File: src/rtl/uart16550_cfg_master_if.sv
// ----------------------------------------------------------------------------
// uart16550_cfg_master_if
// Write-only AXI4-Lite bundle between uart16550_cfg_master and the UART16550
// s_axi_* slave port.
//   m_axi_aw* : write address channel (13-bit byte address)
//   m_axi_w*  : write data channel (32-bit data, 4-bit strobe)
//   m_axi_b*  : write response channel
// Modports: master (configuration sequencer side), slave (UART side).
// ----------------------------------------------------------------------------
interface uart16550_cfg_master_if;
   localparam int unsigned ADDR_W = 13;
   localparam int unsigned DATA_W = 32;

   logic [ADDR_W-1:0]   m_axi_awaddr;
   logic                m_axi_awvalid;
   logic                m_axi_awready;
   logic [DATA_W-1:0]   m_axi_wdata;
   logic [DATA_W/8-1:0] m_axi_wstrb;
   logic                m_axi_wvalid;
   logic                m_axi_wready;
   logic [1:0]          m_axi_bresp;
   logic                m_axi_bvalid;
   logic                m_axi_bready;

   modport master (
      output m_axi_awaddr, m_axi_awvalid, m_axi_wdata, m_axi_wstrb,
             m_axi_wvalid, m_axi_bready,
      input  m_axi_awready, m_axi_wready, m_axi_bresp, m_axi_bvalid
   );

   modport slave (
      input  m_axi_awaddr, m_axi_awvalid, m_axi_wdata, m_axi_wstrb,
             m_axi_wvalid, m_axi_bready,
      output m_axi_awready, m_axi_wready, m_axi_bresp, m_axi_bvalid
   );
endinterface

File: src/rtl/uart16550_cfg_master.sv
// ----------------------------------------------------------------------------
// uart16550_cfg_master
// Programs the UART16550 register block over AXI4-Lite from one start pulse:
// LCR(DLAB=1), DLL, DLM, LCR(DLAB=0), FCR, IER.
// Ports:
//   s_axi_aclk, s_axi_areset : clock, asynchronous active-high reset
//   cfg_start                : one-cycle request, accepted only when idle
//   cfg_wlen/stop2/parity_en/even, cfg_divisor, cfg_trig, cfg_ier : settings
//   m_axi                    : AXI4-Lite write master (uart16550_cfg_master_if)
//   cfg_busy, cfg_done, cfg_error : sequence status
// Optional feature: define UART_CFG_TIMEOUT_EN to abort any AW/W or B phase
// that stalls for TIMEOUT_CYCLES cycles (parameter exists only then).
// ----------------------------------------------------------------------------
module uart16550_cfg_master #(
   parameter logic [12:0] BASE_ADDR = 13'h1000
`ifdef UART_CFG_TIMEOUT_EN
   , parameter int unsigned TIMEOUT_CYCLES = 1023
`endif
) (
   input  logic                          s_axi_aclk,
   input  logic                          s_axi_areset,
   input  logic                          cfg_start,
   input  logic [1:0]                    cfg_wlen,
   input  logic                          cfg_stop2,
   input  logic                          cfg_parity_en,
   input  logic                          cfg_even,
   input  logic [15:0]                   cfg_divisor,
   input  logic [1:0]                    cfg_trig,
   input  logic [3:0]                    cfg_ier,
   uart16550_cfg_master_if.master        m_axi,
   output logic                          cfg_busy,
   output logic                          cfg_done,
   output logic                          cfg_error
);

   localparam logic [1:0] S_IDLE  = 2'd0;
   localparam logic [1:0] S_WRITE = 2'd1;
   localparam logic [1:0] S_RESP  = 2'd2;
   localparam logic [1:0] S_DONE  = 2'd3;
   localparam logic [2:0] LAST_STEP = 3'd5;
`ifdef UART_CFG_TIMEOUT_EN
   localparam int unsigned TW = $clog2(TIMEOUT_CYCLES + 1);
`endif

   logic [1:0]  state_q, state_d;
   logic [2:0]  step_q, step_d;
   logic        aw_ok_q, aw_ok_d, w_ok_q, w_ok_d;
   logic [4:0]  lcr_q, lcr_d;
   logic [15:0] div_q, div_d;
   logic [1:0]  trig_q, trig_d;
   logic [3:0]  ier_q, ier_d;
   logic [12:0] awaddr_q, awaddr_d;
   logic        awvalid_q, awvalid_d;
   logic [31:0] wdata_q, wdata_d;
   logic [3:0]  wstrb_q, wstrb_d;
   logic        wvalid_q, wvalid_d;
   logic        bready_q, bready_d;
   logic        busy_q, busy_d, done_q, done_d, error_q, error_d;
   logic        aw_hs, w_hs, enter_write, issue, go_done;
`ifdef UART_CFG_TIMEOUT_EN
   logic [TW-1:0] tmo_q, tmo_d;
   logic          tmo_hit;
`endif

   // Register offset for each step of the fixed 16550 programming order
   function automatic logic [12:0] beat_addr(input logic [2:0] s);
      case (s)
         3'd0, 3'd3: beat_addr = BASE_ADDR + 13'h00C;
         3'd1:       beat_addr = BASE_ADDR;
         3'd4:       beat_addr = BASE_ADDR + 13'h008;
         default:    beat_addr = BASE_ADDR + 13'h004;
      endcase
   endfunction

   // Register value for each step; lcr = {even, parity_en, stop2, wlen}
   function automatic logic [7:0] beat_data(input logic [2:0] s, input logic [4:0] lcr,
                                            input logic [15:0] div, input logic [1:0] trig,
                                            input logic [3:0] ier);
      case (s)
         3'd0:    beat_data = {1'b1, 2'b00, lcr};
         3'd1:    beat_data = div[7:0];
         3'd2:    beat_data = div[15:8];
         3'd3:    beat_data = {3'b000, lcr};
         3'd4:    beat_data = {trig, 6'b001111};
         default: beat_data = {4'b0000, ier};
      endcase
   endfunction

   // State and output registers
   always_ff @(posedge s_axi_aclk or posedge s_axi_areset) begin
      if (s_axi_areset) begin
         state_q   <= S_IDLE;
         step_q    <= 3'd0;
         aw_ok_q   <= 1'b0;
         w_ok_q    <= 1'b0;
         lcr_q     <= 5'd0;
         div_q     <= 16'd0;
         trig_q    <= 2'd0;
         ier_q     <= 4'd0;
         awaddr_q  <= 13'd0;
         awvalid_q <= 1'b0;
         wdata_q   <= 32'd0;
         wstrb_q   <= 4'd0;
         wvalid_q  <= 1'b0;
         bready_q  <= 1'b0;
         busy_q    <= 1'b0;
         done_q    <= 1'b0;
         error_q   <= 1'b0;
`ifdef UART_CFG_TIMEOUT_EN
         tmo_q     <= '0;
`endif
      end else begin
         state_q   <= state_d;
         step_q    <= step_d;
         aw_ok_q   <= aw_ok_d;
         w_ok_q    <= w_ok_d;
         lcr_q     <= lcr_d;
         div_q     <= div_d;
         trig_q    <= trig_d;
         ier_q     <= ier_d;
         awaddr_q  <= awaddr_d;
         awvalid_q <= awvalid_d;
         wdata_q   <= wdata_d;
         wstrb_q   <= wstrb_d;
         wvalid_q  <= wvalid_d;
         bready_q  <= bready_d;
         busy_q    <= busy_d;
         done_q    <= done_d;
         error_q   <= error_d;
`ifdef UART_CFG_TIMEOUT_EN
         tmo_q     <= tmo_d;
`endif
      end
   end

   // Next-state and next-output logic
   always_comb begin
      state_d     = state_q;
      step_d      = step_q;
      aw_ok_d     = aw_ok_q;
      w_ok_d      = w_ok_q;
      lcr_d       = lcr_q;
      div_d       = div_q;
      trig_d      = trig_q;
      ier_d       = ier_q;
      awaddr_d    = awaddr_q;
      awvalid_d   = awvalid_q;
      wdata_d     = wdata_q;
      wstrb_d     = wstrb_q;
      wvalid_d    = wvalid_q;
      bready_d    = bready_q;
      busy_d      = busy_q;
      done_d      = 1'b0;
      error_d     = error_q;
      enter_write = 1'b0;
      issue       = 1'b0;
      go_done     = 1'b0;
      aw_hs       = awvalid_q & m_axi.m_axi_awready;
      w_hs        = wvalid_q & m_axi.m_axi_wready;
`ifdef UART_CFG_TIMEOUT_EN
      tmo_d       = tmo_q + TW'(1);
      tmo_hit     = (tmo_q == TW'(TIMEOUT_CYCLES - 1));
`endif

      case (state_q)
         S_IDLE: begin
            if (cfg_start) begin
               lcr_d       = {cfg_even, cfg_parity_en, cfg_stop2, cfg_wlen};
               div_d       = cfg_divisor;
               trig_d      = cfg_trig;
               ier_d       = cfg_ier;
               error_d     = 1'b0;
               busy_d      = 1'b1;
               step_d      = 3'd0;
               enter_write = 1'b1;
               // A zero divisor enters WRITE with no valids and aborts there
               issue       = (cfg_divisor != 16'd0);
            end
         end
         S_WRITE: begin
            if (div_q == 16'd0) begin
               error_d = 1'b1;
               go_done = 1'b1;
            end else begin
               if (aw_hs) begin
                  awvalid_d = 1'b0;
                  aw_ok_d   = 1'b1;
               end
               if (w_hs) begin
                  wvalid_d = 1'b0;
                  wstrb_d  = 4'b0000;
                  w_ok_d   = 1'b1;
               end
               if ((aw_ok_q | aw_hs) && (w_ok_q | w_hs)) begin
                  state_d  = S_RESP;
                  bready_d = 1'b1;
`ifdef UART_CFG_TIMEOUT_EN
                  tmo_d    = '0;
               end else if (tmo_hit) begin
                  awvalid_d = 1'b0;
                  wvalid_d  = 1'b0;
                  wstrb_d   = 4'b0000;
                  error_d   = 1'b1;
                  go_done   = 1'b1;
`endif
               end
            end
         end
         S_RESP: begin
            if (m_axi.m_axi_bvalid) begin
               bready_d = 1'b0;
               if (m_axi.m_axi_bresp != 2'b00) begin
                  error_d = 1'b1;
                  go_done = 1'b1;
               end else if (step_q == LAST_STEP) begin
                  go_done = 1'b1;
               end else begin
                  step_d      = step_q + 3'd1;
                  enter_write = 1'b1;
                  issue       = 1'b1;
               end
`ifdef UART_CFG_TIMEOUT_EN
            end else if (tmo_hit) begin
               bready_d = 1'b0;
               error_d  = 1'b1;
               go_done  = 1'b1;
`endif
            end
         end
         S_DONE:  state_d = S_IDLE;
         default: state_d = S_IDLE;
      endcase

      // Launch the beat for step_d; *_d settings are the freshly latched ones
      if (enter_write) begin
         state_d   = S_WRITE;
         aw_ok_d   = 1'b0;
         w_ok_d    = 1'b0;
         awvalid_d = issue;
         wvalid_d  = issue;
         wstrb_d   = issue ? 4'b0001 : 4'b0000;
         awaddr_d  = beat_addr(step_d);
         wdata_d   = {24'd0, beat_data(step_d, lcr_d, div_d, trig_d, ier_d)};
`ifdef UART_CFG_TIMEOUT_EN
         tmo_d     = '0;
`endif
      end

      if (go_done) begin
         state_d = S_DONE;
         done_d  = 1'b1;
         busy_d  = 1'b0;
      end
   end

   assign m_axi.m_axi_awaddr  = awaddr_q;
   assign m_axi.m_axi_awvalid = awvalid_q;
   assign m_axi.m_axi_wdata   = wdata_q;
   assign m_axi.m_axi_wstrb   = wstrb_q;
   assign m_axi.m_axi_wvalid  = wvalid_q;
   assign m_axi.m_axi_bready  = bready_q;
   assign cfg_busy            = busy_q;
   assign cfg_done            = done_q;
   assign cfg_error           = error_q;

endmodule

File: src/flat_wrapper.sv
// flat-port wrapper written by rule: the top's interface ports become plain ports
module uart16550_cfg_master_flat 
#(
   parameter logic [12:0] BASE_ADDR = 13'h1000

)
  (s_axi_aclk, s_axi_areset, cfg_start, cfg_wlen, cfg_stop2, cfg_parity_en, cfg_even, cfg_divisor, cfg_trig, cfg_ier, cfg_busy, cfg_done, cfg_error, m_axi_m_axi_awaddr, m_axi_m_axi_awvalid, m_axi_m_axi_wdata, m_axi_m_axi_wstrb, m_axi_m_axi_wvalid, m_axi_m_axi_bready, m_axi_m_axi_awready, m_axi_m_axi_wready, m_axi_m_axi_bresp, m_axi_m_axi_bvalid);
  uart16550_cfg_master_if m_axi_i ();
  input  logic s_axi_aclk;
  input  logic s_axi_areset;
  input  logic cfg_start;
  input  logic [1:0] cfg_wlen;
  input  logic cfg_stop2;
  input  logic cfg_parity_en;
  input  logic cfg_even;
  input  logic [15:0] cfg_divisor;
  input  logic [1:0] cfg_trig;
  input  logic [3:0] cfg_ier;
  output logic cfg_busy;
  output logic cfg_done;
  output logic cfg_error;
  output wire logic [$bits(m_axi_i.m_axi_awaddr)-1:0] m_axi_m_axi_awaddr;
  output wire logic [$bits(m_axi_i.m_axi_awvalid)-1:0] m_axi_m_axi_awvalid;
  output wire logic [$bits(m_axi_i.m_axi_wdata)-1:0] m_axi_m_axi_wdata;
  output wire logic [$bits(m_axi_i.m_axi_wstrb)-1:0] m_axi_m_axi_wstrb;
  output wire logic [$bits(m_axi_i.m_axi_wvalid)-1:0] m_axi_m_axi_wvalid;
  output wire logic [$bits(m_axi_i.m_axi_bready)-1:0] m_axi_m_axi_bready;
  input wire logic [$bits(m_axi_i.m_axi_awready)-1:0] m_axi_m_axi_awready;
  input wire logic [$bits(m_axi_i.m_axi_wready)-1:0] m_axi_m_axi_wready;
  input wire logic [$bits(m_axi_i.m_axi_bresp)-1:0] m_axi_m_axi_bresp;
  input wire logic [$bits(m_axi_i.m_axi_bvalid)-1:0] m_axi_m_axi_bvalid;
  assign m_axi_m_axi_awaddr = m_axi_i.m_axi_awaddr;
  assign m_axi_m_axi_awvalid = m_axi_i.m_axi_awvalid;
  assign m_axi_m_axi_wdata = m_axi_i.m_axi_wdata;
  assign m_axi_m_axi_wstrb = m_axi_i.m_axi_wstrb;
  assign m_axi_m_axi_wvalid = m_axi_i.m_axi_wvalid;
  assign m_axi_m_axi_bready = m_axi_i.m_axi_bready;
  assign m_axi_i.m_axi_awready = m_axi_m_axi_awready;
  assign m_axi_i.m_axi_wready = m_axi_m_axi_wready;
  assign m_axi_i.m_axi_bresp = m_axi_m_axi_bresp;
  assign m_axi_i.m_axi_bvalid = m_axi_m_axi_bvalid;
  uart16550_cfg_master #(.BASE_ADDR(BASE_ADDR)) u_core (.s_axi_aclk(s_axi_aclk), .s_axi_areset(s_axi_areset), .cfg_start(cfg_start), .cfg_wlen(cfg_wlen), .cfg_stop2(cfg_stop2), .cfg_parity_en(cfg_parity_en), .cfg_even(cfg_even), .cfg_divisor(cfg_divisor), .cfg_trig(cfg_trig), .cfg_ier(cfg_ier), .m_axi(m_axi_i), .cfg_busy(cfg_busy), .cfg_done(cfg_done), .cfg_error(cfg_error));
endmodule
File: config.mk
export PLATFORM = ihp-sg13g2
export DESIGN_NAME = uart16550_cfg_master_flat
export DESIGN_NICKNAME = d
export VERILOG_FILES = /design/src/rtl/uart16550_cfg_master_if.sv /design/src/rtl/uart16550_cfg_master.sv /design/src/flat_wrapper.sv
export SDC_FILE = /design/constraint.sdc
export NUM_CORES = 1
export LEC_CHECK = 0
export ABC_AREA = 1
export BUFFER_PORTS_ARGS = -buffer_cell sg13g2_buf_4
export CORE_UTILIZATION = 35
export DETAILED_ROUTE_END_ITERATION = 7
export PLACE_DENSITY = 0.57
export SYNTH_ARGS = -nofsm -noshare
export SYNTH_HDL_FRONTEND = slang
export SYNTH_SLANG_ARGS = --single-unit
File: constraint.sdc
create_clock -name s_axi_aclk -period 3.5 [get_ports s_axi_aclk]
set_clock_uncertainty 0.15 [all_clocks]
set_input_delay 0.35 -clock s_axi_aclk [delete_from_list [all_inputs] [get_ports s_axi_aclk]]
set_output_delay 0.35 -clock s_axi_aclk [all_outputs]
set_load 0.005 [all_outputs]
File: ihp-sg13g2_excerpts/config.mk
# From ihp-sg13g2/config.mk (excerpt)
# A value set with ?= is a default, which the design's own settings replace.
export DONT_USE_CELLS += \
sg13g2_lgcp_1 \
sg13g2_sighold \
sg13g2_slgcp_1 \
sg13g2_dfrbp_2
export IO_PLACER_V ?= Metal2
export IO_PLACER_H ?= Metal3
export CORE_MARGIN ?= 17.5
export PLACE_DENSITY ?= 0.65
export MIN_ROUTING_LAYER    ?= Metal2
export MAX_ROUTING_LAYER    ?= Metal5
File: ihp-sg13g2_excerpts/tech.lef
# From ihp-sg13g2/lef/sg13g2_tech.lef (excerpt)
LAYER Metal1
  TYPE ROUTING ;
  DIRECTION HORIZONTAL ;
  PITCH 0.42 ;
  WIDTH 0.16 ;
END Metal1
LAYER Metal2
  TYPE ROUTING ;
  DIRECTION VERTICAL ;
  PITCH 0.48 ;
  WIDTH 0.20 ;
END Metal2
LAYER Metal3
  TYPE ROUTING ;
  DIRECTION HORIZONTAL ;
  PITCH 0.42 ;
  WIDTH 0.20 ;
END Metal3
LAYER Metal4
  TYPE ROUTING ;
  DIRECTION VERTICAL ;
  PITCH 0.48 ;
  WIDTH 0.20 ;
END Metal4
LAYER Metal5
  TYPE ROUTING ;
  DIRECTION HORIZONTAL ;
  PITCH 0.42 ;
  WIDTH 0.20 ;
END Metal5
# From ihp-sg13g2/lef/sg13g2_stdcell.lef (excerpt)
SITE CoreSite
  CLASS CORE ;
  SIZE 0.48 BY 3.78 ;
END CoreSite
File: ihp-sg13g2_excerpts/setRC.tcl
# From ihp-sg13g2/setRC.tcl (excerpt)
# Resistance in kohm and capacitance in pF, per um of wire. Final timing uses extracted values instead.
set_layer_rc -layer Metal2 -resistance 2.53519E-03 -capacitance 1.69121E-04
set_layer_rc -layer Metal3 -resistance 1.54329E-03 -capacitance 1.82832E-04
set_layer_rc -layer Metal4 -resistance 6.31424E-04 -capacitance 1.66454E-04
set_layer_rc -layer Metal5 -resistance 6.84051E-04 -capacitance 8.57431E-05
set_wire_rc -signal -resistance 2.07259E-03 -capacitance 1.73072E-04
set_wire_rc -clock -resistance 2.48603E-03 -capacitance 1.44812E-04
File: ihp-sg13g2_excerpts/cells.lib
/* Parts of the Liberty data used for synthesis and timing (excerpt, values as in the source). It
   holds, for a selection of cell families, the type with the most total area after synthesis (run
   1). It also covers part of the worst setup path after layout (run 1). Some of that path's arcs
   have their delay table, with only the index points near the path's slews and loads. Of an arc's
   conditions, only those that set its delay on the path are kept. Other cells, attributes and
   tables are omitted. */
/* ihp-sg13g2/lib/sg13g2_stdcell_typ_1p20V_25C.lib */
library (sg13g2_stdcell_typ_1p20V_25C) {
  delay_model : table_lookup;
  capacitive_load_unit (1,pf);
  leakage_power_unit : "1pW";
  time_unit : "1ns";
  voltage_unit : "1V";
  input_threshold_pct_fall : 50;
  input_threshold_pct_rise : 50;
  nom_temperature : 25;
  nom_voltage : 1.2;
  output_threshold_pct_fall : 50;
  output_threshold_pct_rise : 50;
  slew_lower_threshold_pct_fall : 20;
  slew_lower_threshold_pct_rise : 20;
  slew_upper_threshold_pct_fall : 80;
  slew_upper_threshold_pct_rise : 80;
  operating_conditions (sg13g2_stdcell_typ_1p20V_25C) {
    process : 1;
    temperature : 25;
    voltage : 1.2;
  }
  lu_table_template (TIMING_DELAY_7x7ds1) {
    variable_1 : input_net_transition;
    variable_2 : total_output_net_capacitance;
  }
  cell (sg13g2_buf_1) {
    area : 7.2576;
    cell_leakage_power : 110.317;
    pin (X) {
      direction : "output";
      function : "A";
    }
    pin (A) {
      direction : "input";
      capacitance : 0.00226339;
      rise_capacitance : 0.00229273;
      fall_capacitance : 0.00223405;
    }
  }
  cell (sg13g2_dfrbpq_1) {
    area : 48.9888;
    cell_leakage_power : 510.516;
    pin (Q) {
      direction : "output";
      function : "IQ";
      timing () {
        related_pin : "CLK";
        timing_sense : non_unate;
        timing_type : rising_edge;
        cell_rise (TIMING_DELAY_7x7ds1) {
          index_1 ("0.0186, 0.0966");
          index_2 ("0.0234, 0.039");
          values ( \
            "0.221556, 0.264872", \
            "0.259702, 0.303134" \
          );
        }
      }
    }
    pin (CLK) {
      direction : "input";
      capacitance : 0.00276968;
      rise_capacitance : 0.00296935;
      fall_capacitance : 0.00253673;
    }
    pin (D) {
      direction : "input";
      capacitance : 0.00141962;
      rise_capacitance : 0.00140953;
      fall_capacitance : 0.00142972;
    }
    pin (RESET_B) {
      direction : "input";
      capacitance : 0.00508666;
      rise_capacitance : 0.00509659;
      fall_capacitance : 0.00507838;
    }
    ff (IQ,IQN) {
      clear : "RESET_B'";
      clocked_on : "CLK";
      next_state : "D";
    }
  }
  cell (sg13g2_mux2_1) {
    area : 18.144;
    cell_leakage_power : 246.339;
    pin (X) {
      direction : "output";
      function : "(!S*A0)+(S*A1)";
      timing () {
        related_pin : "S";
        timing_sense : negative_unate;
        timing_type : combinational;
        when : "(A0 * !A1)";
        cell_fall (TIMING_DELAY_7x7ds1) {
          index_1 ("0.174, 0.3294");
          index_2 ("0.001, 0.0234");
          values ( \
            "0.193266, 0.259153", \
            "0.223782, 0.289763" \
          );
        }
      }
    }
    pin (A0) {
      direction : "input";
      capacitance : 0.00278055;
      rise_capacitance : 0.00282301;
      fall_capacitance : 0.00273808;
    }
    pin (A1) {
      direction : "input";
      capacitance : 0.00288461;
      rise_capacitance : 0.0029269;
      fall_capacitance : 0.00284232;
    }
    pin (S) {
      direction : "input";
      capacitance : 0.00505031;
      rise_capacitance : 0.00509659;
      fall_capacitance : 0.00500403;
    }
  }
  cell (sg13g2_nand2_1) {
    area : 7.2576;
    cell_leakage_power : 81.2456;
    pin (Y) {
      direction : "output";
      function : "!(A*B)";
    }
    pin (A) {
      direction : "input";
      capacitance : 0.00288593;
      rise_capacitance : 0.00292764;
      fall_capacitance : 0.00284422;
    }
    pin (B) {
      direction : "input";
      capacitance : 0.00297812;
      rise_capacitance : 0.00309603;
      fall_capacitance : 0.0028602;
    }
  }
  cell (sg13g2_nand3_1) {
    area : 9.072;
    pin (Y) {
      direction : "output";
      function : "!(A*B*C)";
      timing () {
        related_pin : "A";
        timing_sense : negative_unate;
        timing_type : combinational;
        cell_fall (TIMING_DELAY_7x7ds1) {
          index_1 ("0.0186, 0.0966");
          index_2 ("0.001, 0.0234");
          values ( \
            "0.0439296, 0.180243", \
            "0.0694206, 0.217081" \
          );
        }
      }
    }
    pin (A) {
      direction : "input";
      capacitance : 0.00287977;
      rise_capacitance : 0.00291574;
      fall_capacitance : 0.0028438;
    }
    pin (B) {
      direction : "input";
      capacitance : 0.00300949;
      rise_capacitance : 0.00311491;
      fall_capacitance : 0.00290407;
    }
    pin (C) {
      direction : "input";
      capacitance : 0.00297917;
      rise_capacitance : 0.00310025;
      fall_capacitance : 0.00285809;
    }
  }
  cell (sg13g2_nor2b_1) {
    area : 9.072;
    pin (Y) {
      direction : "output";
      function : "!(A+!B_N)";
      timing () {
        related_pin : "A";
        timing_sense : negative_unate;
        timing_type : combinational;
        cell_rise (TIMING_DELAY_7x7ds1) {
          index_1 ("0.0186, 0.0966");
          index_2 ("0.001, 0.0234");
          values ( \
            "0.035322, 0.168088", \
            "0.0582541, 0.20336" \
          );
        }
      }
    }
    pin (A) {
      direction : "input";
      capacitance : 0.00292348;
      rise_capacitance : 0.00299738;
      fall_capacitance : 0.00284958;
    }
    pin (B_N) {
      direction : "input";
      capacitance : 0.00226593;
      rise_capacitance : 0.00229613;
      fall_capacitance : 0.00223574;
    }
  }
}
# == Yosys cells after proc, flatten, opt, wreduce, memory -nomap -nowiden ==
# Cells that the tools add are included.
# classes
mux,66
bitwise,4
add_sub_neg,1
eq_ne,17
reduce_logical,21
# ops
cell,n
$pmux 8 s5,1
$mux 1,37
$mux 16,2
$mux 4,6
$logic_not 16->1,1
$reduce_bool 16->1,1
$reduce_bool 2->1,7
$mux 2,6
$mux 3,4
$pmux 4 s3,1
$mux 5,2
$reduce_and 3->1,3
$ne 2x1->1 const B,4
$pmux 1 s2,4
$eq 3x2->1 const B,2
$eq 3x3->1 const B,2
$ne 2x2->1 const B,3
$pmux 3 s2,1
$reduce_and 5->1,1
$eq 2x2->1 const B,2
$ne 4x1->1 const B,1
$ne 4x2->1 const B,1
$pmux 2 s2,1
$reduce_and 4->1,1
13 further kinds,15
# totals
register_bits,65
out_inout_bits,55
inputBits,35

# == Depth between registers and ports, before layout ==
# Gate-level depths: netlist (run 1).
# logic_depth
word_depth,8
depth_mapped,13

# == Least setup slack after synthesis (run 1) ==
# No wires, ideal clock.
# synth_timing
path_kind,input to register
from,in m_axi_m_axi_bresp[0]
to,reg u_core.wdata_q[7] (netlist: u_core.m_axi.m_axi_wdata[7])
setup_slack_ns,2.114
stages,12
setup_ns,0.120
t_arrival_ns,1.117
n_path_buf,1
cell_sequence,nor2_2 > nand2_1 > nor2_2 > nand2_2 > nand3_1 > nand2_2 > buf_8 > nor3_1 > nand2_1 > nand2_1 > nor2_1 > nor2_1
# synth_via
elab_chain_len,6
word_cells_on_any_way,13
cone_classes,eq/ne (4); mux (7); reduce/logical (2)
# synth_lines
item,line,text
start: declaration,flat_wrapper.sv:30,input wire logic [$bits(m_axi_i.m_axi_bresp)-1:0] m_axi_m_axi_bresp;
$reduce_bool 2->1 *,uart16550_cfg_master.sv:212,if (m_axi.m_axi_bresp != 2'b00) begin
$mux 3 *,uart16550_cfg_master.sv:212,
$mux 3 *,uart16550_cfg_master.sv:210,if (m_axi.m_axi_bvalid) begin
$pmux 3 s2 *,uart16550_cfg_master.sv:165,case (state_q)
named net u_core.step_d[2],uart16550_cfg_master.sv:46,"logic [2:0] step_q, step_d;"
"$eq 3x3->1, or another cell as far along",uart16550_cfg_master.sv:79,case (s)
$pmux 8 s5 *,uart16550_cfg_master.sv:79,
end signal: assignment,uart16550_cfg_master.sv:123,wdata_q <= wdata_d;
end: declaration,uart16550_cfg_master.sv:54,"logic [31:0] wdata_q, wdata_d;"
# The timed path passes the listed nets; every way through them passes the cells marked *.
# A chain may end at the register's enable or synchronous reset.

# == Final worst setup path (run 1) ==
# layout_timing
from,reg u_core.state_q[1]
to,reg u_core.wdata_q[2] (netlist: u_core.m_axi.m_axi_wdata[2])
# layout_via
word_cells_on_any_way,13
cone_classes,eq/ne (5); mux (6); reduce/logical (2)
# layout_rtl
item,line,text
start: declaration,uart16550_cfg_master.sv:45,"logic [1:0] state_q, state_d;"
start signal: assignment,uart16550_cfg_master.sv:113,state_q <= state_d;
$logic_not 2->1,uart16550_cfg_master.sv:165,
$mux 4,uart16550_cfg_master.sv:165,
named net u_core.ier_d[2],uart16550_cfg_master.sv:51,"logic [3:0] ier_q, ier_d;"
$pmux 8 s5,uart16550_cfg_master.sv:79,
# The timed path passes the listed nets, and every way through them passes these cells.

# == The excerpt's cells in the synthesized netlist (run 1) ==
# synth_cell_usage
cell_type,n,area_um2
dfrbpq_1,51,2498.4
mux2_1,25,453.6
buf_1,39,283.0
nand2_1,39,283.0
nand3_1,24,217.7
nor2b_1,6,54.4
other types (21),121,1083.1
total,305,4873.4

# == Cell delays on the worst setup path of the routed design (run 1) ==
# With extracted wires. A load is pins plus wire; the timer also models wire resistance, so a delay can differ from the table's value at that load.
# layout_path_start
path_kind,register to register
launch_clk_at_ns,0.2378
# layout_path_arcs
cell_type,pins,edge_in_out,wire_delay_in_ns,in_slew_ns,fanout,load_pF,arc_delay_ns
dfrbpq_1,CLK to Q,rise to rise,0.0000,0.0515,5,0.0289,0.2527
nor2_2,A to Y,rise to fall,0.0003,0.1229,2,0.0104,0.0737
nand2_2,A to Y,fall to rise,0.0001,0.0456,6,0.0352,0.0820
buf_1,A to X,rise to rise,0.0008,0.0835,7,0.0442,0.2010
buf_1,A to X,rise to rise,0.0013,0.1851,8,0.0587,0.2709
mux2_1,S to X,rise to fall,0.0005,0.2433,2,0.0078,0.2269
nand2_1,B to Y,fall to rise,0.0000,0.0471,1,0.0061,0.0518
nand2_1,A to Y,rise to fall,0.0000,0.0515,1,0.0036,0.0517
nor2_1,A to Y,fall to rise,0.0000,0.0427,1,0.0039,0.0664
nand3_1,A to Y,rise to fall,0.0000,0.0555,1,0.0061,0.0884
nor2b_1,A to Y,fall to rise,0.0001,0.0772,1,0.0044,0.0738
nor2_1,B to Y,rise to fall,0.0000,0.0635,1,0.0018,0.0366
# layout_capture
t_arrival_ns,1.7170
required_ns,3.4769
setup_slack_ns,1.7599

==> results of run 1 <==
-- cells by family after synthesis --
group	Yosys count	share of synthesized area, %
flip-flops	51	51.3
other	1	0.149
buffers and inverters	65	9.79
multiplexers	25	9.31
AO/OA/AOI/OAI	25	4.88
AND/OR/NAND/NOR	138	24.6
-- worst paths after layout --
check | from | endpoint | slack (ps) | depth (start not counted)
setup / recovery | u_core.state_q[1] | u_core.m_axi.m_axi_wdata[2] | 1760 | 11
hold / removal | u_core.m_axi.m_axi_awaddr[12] | u_core.m_axi.m_axi_awaddr[12] | 140 | 1
setup reg to reg | u_core.state_q[1] | u_core.m_axi.m_axi_wdata[2] | 1760 | 11
hold reg to reg | u_core.m_axi.m_axi_awaddr[12] | u_core.m_axi.m_axi_awaddr[12] | 140 | 1
max in group asynchronous | s_axi_areset | u_core.m_axi.m_axi_awaddr[12] | 2140 | 5
min in group asynchronous | s_axi_areset | u_core.m_axi.m_axi_wdata[0] | 290 | 2
-- cell usage in the layout (no fill, tap or decap), drive strengths merged, types with 2 or more instances in the layout --
cell type / synthesis / routed
buf: 44 / 77
inv: 21 / 26
nor2: 37 / 37
tielo: 1 / 37
a21o: 2 / 2
nor3: 5 / 5
nor4: 6 / 6
a22oi: 2 / 2
nand2: 49 / 49
nand3: 24 / 24
nor2b: 9 / 9
o21ai: 4 / 4
mux2: 25 / 25
dfrbpq: 51 / 51
nand2b: 6 / 6
a21oi: 17 / 17
-- per-stage QoR --
stage          hold slack, ps  util [%]  instances
2_1_floorplan             119         -        341
3_3_place_gp              127      42.4        365
3_5_place_dp              127      42.4        365
4_1_cts                   141      43.6        379
5_1_grt                   153      43.6        379
6_report                  138      43.6        379
-- where the power goes --
| part | switching [mW] | internal [mW] |
|---|---|---|
| Clock | 0.132 | 0.0992 |
| Combinational | 0.314 | 0.326 |
| Sequential | 0.0827 | 1.15 |
| Total | 0.528 | 1.58 |
-- state kept, by name, summed over array words and instances, names as in the netlist, 2 cells and up --
name and flops:
u_core.trig_q 2, u_core.div_q 16, u_core.state_q 2, u_core.ier_q 4
u_core.lcr_q 5, u_core.m_axi.m_axi_wdata 8, u_core.step_q 3, u_core.m_axi.m_axi_awaddr 3
-- cell type report --
cell class,instances,area [µm²]
Timing Repair Buffer,68,871
Inverter,21,123
Tie cell,37,269
Fill cell,832,7530
Sequential cell,51,2500
Multi-Input combinational cell,188,1890
Clock buffer,9,131
Clock inverter,5,27.2
-- routing by layer --
layer	vias up	track usage [%]	wire length, µm
Metal2	934	14.3	5360
Metal3	27	10.0	4630
Metal5	-	0	8
Metal1	1109	-	-
Metal4	4	0	93
-- worst reg2reg max path, delay by kind of cell, from the launching register on --
family	cells	stage delay [ps]
flops	1	250
mux	1	230
buf+inv	2	470
simple gates	8	520
==> metrics, run 1 <==
Final period util=49.7%; endpoints failing setup=0; FP Rows=30; initial antenna violation count=0; max-fanout violation count=0; CTS hold repair buffers=0; Power per Cell Area=363 nW/µm²; CP startpoint kind=register; Avg Cell Area, Syn=16.0 µm²; CORE AREA=13300 µm²; Max Clk Rate=575 MHz; Post-DRT Antenna Nets=0; Post-synth top cells=51 x dfrbpq_1, 39 x buf_1, 39 x nand2_1; Final GP Congestion=0.520; DRC Markers=0; setup TNS=0 ps; post-CTS setup repair buffer count=0; Cell variety after synth=27; Yosys warning count=1; die width=153 µm; first-pass GRT wire length=15.7 mm; Slowest cell on crit path=buf_1; final wirelength=10.1 mm; Yosys reg bits=51; maximum clock path buffer count=2; top-count cell post-synth=dfrbpq_1; ratio of cells with drive above 1 in the final layout=23.0%; maxcap violations=0; top area cells in the synthesized netlist=dfrbpq_1 51%, mux2_1 9.3%, buf_1 5.8%; TritonCTS clock tree=built; VDD IR max=4.79 mV; RSZ-0062 raised after global routing=false; num ports=90; ANT cells=0; Avg WL per Cell=26.6 µm; vias in the first global route=2333; CTS H-tree depth=3; Seq/Total Area, Yosys=51.3%; Worst Path Buf+Inv=2; crit path kind=reg -> reg; final worst setup slack=1760 ps; DPL Wire Length=8.23 mm; Port Buffers=52; Slew @ Worst Pin=325 ps; Vias/cell=5.47; Most used DFF post-synth=dfrbpq_1; endpoints failing hold=0; GR Util All Layers=5.96%; 1st-iter DRT viols=89; pre-CTS setup slack=1660 ps; drt pass-1 iters=5; Synth area leader=dfrbpq_1; Clk Latency, worst-skew pair=240 ps; die height=153 µm; Synth Cell Area=4870 µm²; vias post-DR=2074; pin count of the biggest net entering global routing=9; GR Overflow Total=0; relative slew slack=87.0%; Worst Setup End Kind=register; Tot Pwr=2.11 mW; CP Max Fanout=8; Post-DP Area=5650 µm²; WP data arrival=1720 ps; static leakage=498 nW; fin area=5810 µm²; post_cts resized=0; Area Growth Syn to Fin=19.2%; outcome=completed; CTS Buf Count=9; Top Family by Delay on Critical Path=simple AND/OR/NAND/NOR gates; Clock transition at path regs=50 ps; Cells after Synth=305; crit path time final=1740 ps; Initial Util=36.5%; Critical Path RT=3480 ps; worst hold path type=reg -> reg; worst path cell trace=nor2_2 -> nand2_2 -> buf_1 -> buf_1 -> mux2_1 -> nand2_1 -> nand2_1 -> nor2_1 -> nand3_1 -> nor2b_1 -> nor2_1; root buffer selected by CTS=buf_4; Nets=411; Sink Count=51; # Taps=0; area share of the largest cell type after synthesis=51.3%; final max-slew violation count=0; Crit path largest cell delay=270 ps; Die Footprint=23400 µm²
Note: power is estimated with default switching activity, not from simulation.
==> run 2, diff against run 1 <==
==> constraint.sdc (replaced) <==
create_clock -name s_axi_aclk -period 1.8 [get_ports s_axi_aclk]
set_clock_uncertainty 0.15 [all_clocks]
set_input_delay 0.18 -clock s_axi_aclk [delete_from_list [all_inputs] [get_ports s_axi_aclk]]
set_output_delay 0.18 -clock s_axi_aclk [all_outputs]
set_load 0.005 [all_outputs]
==> run 2 against run 1 <==
Net effect: critical path depth stayed put; sequential power is 95% higher; first-iteration DRC count is 1.1% lower; clock-buffer cell count stayed put; sequential cell count stayed put; highest routed layer is now Metal4.
==> metrics, run 2 (same netlist as run 1, synthesis figures left out) <==
crit path time final=1510 ps (-227 ps); Slew @ Worst Pin=296 ps (-29.0 ps); Worst Setup End Kind=register; GRT Max-Usage Layer=Metal2; FP Rows=30 (unchanged); final worst setup slack=287 ps (-1470 ps); most common cell after layout, fill and taps aside=buf_4; Post-DP Area=5710 µm² (+0.96%); post-CTS setup repair buffer count=0 (unchanged); GR Overflow Total=0 (unchanged); switching power=1.06 mW (+100%); CP startpoint kind=register; clock power share=10.8% (-0.2 points); vias post-DR=2177 (+5.0%); die height=153 µm (unchanged); num ports=90 (unchanged); CORE AREA=13300 µm² (unchanged); Top Family by Delay on Critical Path=simple AND/OR/NAND/NOR gates; RSZ-0062 raised after global routing=false; max reg flops=16 (unchanged); VDD IR max=16.7 mV (+250%); Sink Count=51 (unchanged); Vias/cell=5.34 (-2.5%); maxcap violations=0 (unchanged); Gate power share=31.1% (+0.7 points); CP Max Fanout=7 (-1); GR Util All Layers=6.08% (+0.12 points); worst path cell trace=nand2_2 -> nor2_2 -> nand2_2 -> nand3_1 -> nand2_2 -> buf_1 -> nor2_2 -> nand3_1 -> nand2_1 -> nor2_1 -> a21oi_1; Metal4 usage in global routing=0% (unchanged); drt pass-1 iters=4 (-1); most used cell along the critical path=nand2_2; die width=153 µm (unchanged); Post-DRT Antenna Nets=0 (unchanged); ratio of cells with drive above 1 in the final layout=21.8% (-1.1 points); Switching Fraction=25.4% (+0.39 points); Port Buffers=52 (unchanged); outcome=completed; area of the multi-input gates=1890 µm² (unchanged); WP data arrival=1480 ps (-240 ps); Clk Latency, worst-skew pair=240 ps (about the same); endpoints failing hold=0 (unchanged); Fill cells=810 (-2.6%); Critical Path RT=1770 ps (-1710 ps); Metal2 GRT Util=14.9% (+0.62 points); vias in the first global route=2362 (+1.2%); pin count of the biggest net entering global routing=9 (unchanged); first-pass GRT wire length=15.9 mm (+1.0%); Slowest cell on crit path=dfrbpq_1; Biggest register=u_core.div_q; Die Footprint=23400 µm² (unchanged); Max Clk Rate=661 MHz (+15%); TritonCTS clock tree=built; static leakage=481 nW (-3.4%); relative slew slack=88.2% (+1.2 points); root buffer selected by CTS=buf_4; DRC Markers=0 (unchanged); Finished Layout Cells=408 (+7.7%); most frequent cells in the layout=61 x buf_4, 51 x dfrbpq_1, 39 x nand2_1; sequential power share=58.0% (-0.7 points); post_cts resized=0 (unchanged); ANT cells=0 (unchanged); Tot Pwr=4.17 mW (+98%); Clock transition at path regs=50 ps (about the same); DPL Wire Length=8.36 mm (+1.5%); Avg WL per Cell=25.5 µm (-4.0%); CTS Buf Count=9 (unchanged); pre-CTS setup slack=293 ps (-1370 ps); Initial Util=36.5% (unchanged); endpoints failing setup=0 (unchanged); max-fanout violation count=0 (unchanged); Area Growth Syn to Fin=27.7%; Worst Path Buf+Inv=1 (-1); Final GP Congestion=0.523 (+0.58%); final wirelength=10.4 mm (+3.3%); setup TNS=0 ps (unchanged); 1st-iter DRT viols=88 (-1.1%); Reg area=2500 µm² (unchanged); # Taps=0 (unchanged); final max-slew violation count=0 (unchanged); Cells after DPL=372 (+1.9%); Hold Worst Slack=5.21 ps (-133 ps); crit path kind=reg -> reg; Crit path largest cell delay=240 ps (-30 ps); worst hold path type=in -> reg; Nets=440 (+7.1%); fin area=6220 µm² (+7.1%); initial antenna violation count=0 (unchanged); Metal3 Use GR=9.98% (-0.044 points); CTS hold repair buffers=14 (+14); Pint=3.11 mW (+97%); maximum clock path buffer count=2 (unchanged); Final period util=84.0% (+34 points); CTS H-tree depth=3 (unchanged); final core occ=46.7% (+3.1 points); Power per Cell Area=670 nW/µm² (+85%)
[run 2: cell count changes in the layout (fill, tap and decap cells not counted), sizes merged]
cell         previous run  this run
dlygate4sd3             0        22
buf                    77        84
[run 2: path summary, 6_finish.rpt]
path	from	endpoint	slack (ps)	cells after the start
min in group asynchronous	s_axi_areset	u_core.ier_q[1]	90	2
hold reg to reg	u_core.m_axi.m_axi_awaddr[12]	u_core.m_axi.m_axi_awaddr[12]	140	1
max in group asynchronous	s_axi_areset	u_core.div_q[4]	950	4
setup reg to reg	u_core.state_q[1]	u_core.m_axi.m_axi_wdata[0]	290	11
hold / removal	cfg_divisor[8]	u_core.div_q[8]	5	2
setup / recovery	u_core.state_q[1]	u_core.m_axi.m_axi_wdata[0]	290	11
[run 2: cell type report]
type,count,share of cell area [%]
Clock buffer,9,2.10
Clock inverter,5,0.437
Inverter,21,1.98
Multi-Input combinational cell,188,30.4
Sequential cell,51,40.1
Tie cell,37,4.31
Timing Repair Buffer,97,20.6
[run 2: routing by layer]
layer / vias to the layer above / routed length, µm
Metal5: - / 0
Metal2: 994 / 5630
Metal3: 18 / 4700
Metal1: 1165 / -
Metal4: 0 / 92
[run 2: power groups by stage]
stage | sequential (mW) | clock (mW) | combinational (mW)
detailed placement | 2.45 | 0 | 1.27
CTS | 2.43 | 0.462 | 1.31
floorplan | 2.39 | 0 | 0.815
finish | 2.42 | 0.452 | 1.30
global placement | 2.45 | 0 | 1.27
global route | 2.46 | 0.502 | 1.46
==> run 3, diff against run 2 <==
--- a/config.mk
+++ b/config.mk
@@ -5,11 +5,11 @@
 export SDC_FILE = /design/constraint.sdc
 export NUM_CORES = 1
 export LEC_CHECK = 0
-export ABC_AREA = 1
+export ABC_AREA = 0
 export BUFFER_PORTS_ARGS = -buffer_cell sg13g2_buf_4
 export CORE_UTILIZATION = 35
 export DETAILED_ROUTE_END_ITERATION = 7
-export PLACE_DENSITY = 0.57
+export PLACE_DENSITY = 0.55
 export SYNTH_ARGS = -nofsm -noshare
 export SYNTH_HDL_FRONTEND = slang
 export SYNTH_SLANG_ARGS = --single-unit
==> constraint.sdc (replaced) <==
create_clock -name s_axi_aclk -period 1.5 [get_ports s_axi_aclk]
set_clock_uncertainty 0.15 [all_clocks]
set_input_delay 0.15 -clock s_axi_aclk [delete_from_list [all_inputs] [get_ports s_axi_aclk]]
set_output_delay 0.15 -clock s_axi_aclk [all_outputs]
set_load 0.005 [all_outputs]
==> run 3 against run 2 <==
Net effect: the run now ends with setup timing unresolved; die area up 12%; final area up 25%; first-iteration DRC count grew 130%; sequential share of layout area decreased by 8.0 points; synthesized cell count up 18%; setup slack worse by 320 ps; global-route usage grew 1.1 points; worst hold slack improved by 31 ps; register-to-register slack lost 320 ps; clock power rose by 20%; highest routed layer is now Metal5.
==> metrics, run 3 <==
crit path kind=reg -> reg; Final period util=102% (+18 points); final max-slew violation count=0 (unchanged); Yosys reg bits=51 (unchanged); Slew @ Worst Pin=273 ps (-23.7 ps); die height=162 µm (+6.1%); Nets=565 (+28%); crit path time final=1530 ps (+21.1 ps); Final GP Congestion=0.553 (+5.9%); Post-DP Area=6970 µm² (+22%); endpoints failing setup=1 (+1); RSZ-0062 raised after global routing=true; initial antenna violation count=0 (unchanged); outcome=complete, but fails checks; most frequent cells in the layout=72 x buf_1, 70 x buf_4, 48 x dfrbpq_1; CP Max Fanout=5 (-2); die width=162 µm (+6.1%); # Taps=0 (unchanged); top-count cell post-synth=dfrbpq_1; Yosys warning count=1 (unchanged); ratio of cells with drive above 1 in the final layout=20.5% (-1.4 points); switching power=1.30 mW (+22%); CTS Buf Count=9 (unchanged); Synth Cell Area=5670 µm² (+16%); TritonCTS clock tree=built; Die Footprint=26300 µm² (+12%); pin count of the biggest net entering global routing=9 (unchanged); Power per Cell Area=653 nW/µm² (-2.6%); clock power share=10.7% (about the same); final worst setup slack=-33.9 ps (-321 ps); Critical Path RT=1450 ps (-320 ps); num ports=90 (unchanged); most common cell after layout, fill and taps aside=buf_1; WP data arrival=1480 ps (about the same); Cell variety after synth=33 (+22%); area share of the largest cell type after synthesis=44.1% (-7.2 points); drt pass-1 iters=4 (unchanged); vias post-DR=3081 (+42%); Metal3 Wirelength=6.59 mm (+40%); Clock transition at path regs=50 ps (about the same); endpoints failing hold=0 (unchanged); DRC Markers=0 (unchanged); Clk Latency, worst-skew pair=240 ps (about the same); final wirelength=13.9 mm (+34%); Avg WL per Cell=26.1 µm (+2.3%); sequential power share=54.5% (-3.5 points); Fill cells=942 (+16%); Initial Util=35.9% (-0.69 points); Worst Reg-to-Reg Cells=8 (-3); Critical path origin=u_core.state_q[0]; Avg Cell Area, Syn=15.7 µm² (-1.5%); CTS H-tree depth=3 (unchanged); Area Growth Syn to Fin=37.6%; maxcap violations=0 (unchanged); first-pass GRT wire length=21.4 mm (+35%); violated checks=setup timing; Worst Setup End Kind=register; 1st-iter DRT viols=204 (+130%); ANT cells=0 (unchanged); Gate power share=34.8% (+3.7 points); Metal4 WL=438 µm (+380%); Most used DFF post-synth=dfrbpq_1; Switching Fraction=25.4% (about the same); CP startpoint kind=register; fin area=7800 µm² (+25%); Port Buffers=52 (unchanged); Sink Count=51 (unchanged); CORE AREA=15800 µm² (+19%); Post-DRT Antenna Nets=0 (unchanged); VDD IR max=7.99 mV (-52%); Biggest register=u_core.div_q; Hold Worst Slack=36.1 ps (+30.9 ps); root buffer selected by CTS=buf_4; GR Util All Layers=7.21% (+1.1 points); WL Metal2=6.87 mm (+22%); Cells after Synth=360 (+18%); Crit Reg-Reg Startpoint=u_core.state_q[0]; relative slew slack=89.1% (+0.95 points); DPL Wire Length=10.9 mm (+30%); max reg flops=16 (unchanged); worst hold path type=in -> async; Vias/cell=5.78 (+8.3%); Pint=3.80 mW (+22%); Seq/Total Area, Yosys=44.1% (-7.2 points); static leakage=549 nW (+14%); Synth area leader=dfrbpq_1; Tot Pwr=5.09 mW (+22%); Max Clk Rate=652 MHz (-1.4%); top area cells in the synthesized netlist=dfrbpq_1 44%, mux2_1 9.3%, buf_1 6.3%; FP Rows=33 (+10%); Post-synth top cells=51 x dfrbpq_1, 49 x buf_1, 29 x mux2_1; GR Overflow Total=0 (unchanged); maximum clock path buffer count=2 (unchanged); vias in the first global route=3271 (+38%); max-fanout violation count=0 (unchanged)
-- run 3: worst paths after layout --
path | to | slack (ps)
hold / removal | u_core.div_q[14] | 40
setup reg to reg | u_core.m_axi.m_axi_wdata[0] | -30
hold reg to reg | u_core.m_axi.m_axi_awaddr[12] | 140
max in group asynchronous | u_core.m_axi.m_axi_wdata[6] | 700
setup / recovery | u_core.m_axi.m_axi_wdata[0] | -30
min in group s_axi_aclk | u_core.trig_q[0] | 50
-- run 3: through the flow --
| stage | TNS [ps] | setup slack (ps) | instances | utilization (%) |
|---|---|---|---|---|
| after floorplan | -117 | -25.9 | 396 | - |
| after global placement | -346 | -65.3 | 479 | 44.1 |
| after detailed placement | -416 | -68.3 | 479 | 44.1 |
| after CTS | -0.792 | -0.792 | 526 | 48.5 |
| after global routing | -581 | -100 | 533 | 49.3 |
| final | -33.9 | -33.9 | 533 | 49.3 |
-- run 3: routing by layer --
metal   track usage [%]  part of all wire (%)  up-vias
Metal5                0                  0.24        -
Metal4                0                   3.1        3
Metal1                -                     -     1605
Metal3             12.1                    47       72
Metal2             17.3                    49     1401
-- run 3: layout make-up --
type / instances / area [µm²] / share of cell area, %
inverters: 25 / 145 / 1.86
repair buffers: 180 / 2100 / 27.0
tie cells: 37 / 269 / 3.44
multi-input cells: 226 / 2620 / 33.6
clock buffers: 9 / 131 / 1.67
flip-flops and latches: 51 / 2500 / 32.1
clock inverters: 5 / 27.2 / 0.349
-- run 3: critical path: stages, from the launching register on --
cell	delay, ps
dfrbpq_2	210
nand3b_1	110
buf_4	100
or4_1	190
buf_4	110
nand3b_1	50
nand4_1	180
mux2_1	160
a221oi_1	140
-- run 3: cell families (layout without fill, tap and decap cells) --
family | count (synthesis) | in the layout | synth area share, %
XOR/XNOR | 1 | 1 | 0.256
AND/OR/NAND/NOR | 125 | 125 | 21.9
AO/OA/AOI/OAI | 70 | 70 | 13.1
other | 1 | 37 | 0.128
buffers and inverters | 82 | 219 | 10.6
flip-flops | 51 | 51 | 44.1
multiplexers | 30 | 30 | 9.96
-- run 3: power groups by stage --
| stage | Sequential (mW) | Combinational, mW | Clock, mW |
|---|---|---|---|
| final | 2.78 | 1.77 | 0.542 |
| after global routing | 2.82 | 1.97 | 0.618 |
| after CTS | 2.78 | 1.73 | 0.560 |
| after detailed placement | 2.80 | 1.65 | 0 |
| after global placement | 2.79 | 1.65 | 0 |
| after floorplan | 2.75 | 1.02 | 0 |
-- run 3: timing repair --
action | CTS | global route
setup endpoints to repair | 13 | 12
pin swaps | 5 | 13
resized for setup | 9 | 15
setup buffers | 6 | 7
hold buffers | 27 | 0
hold endpoints to repair | 27 | 0
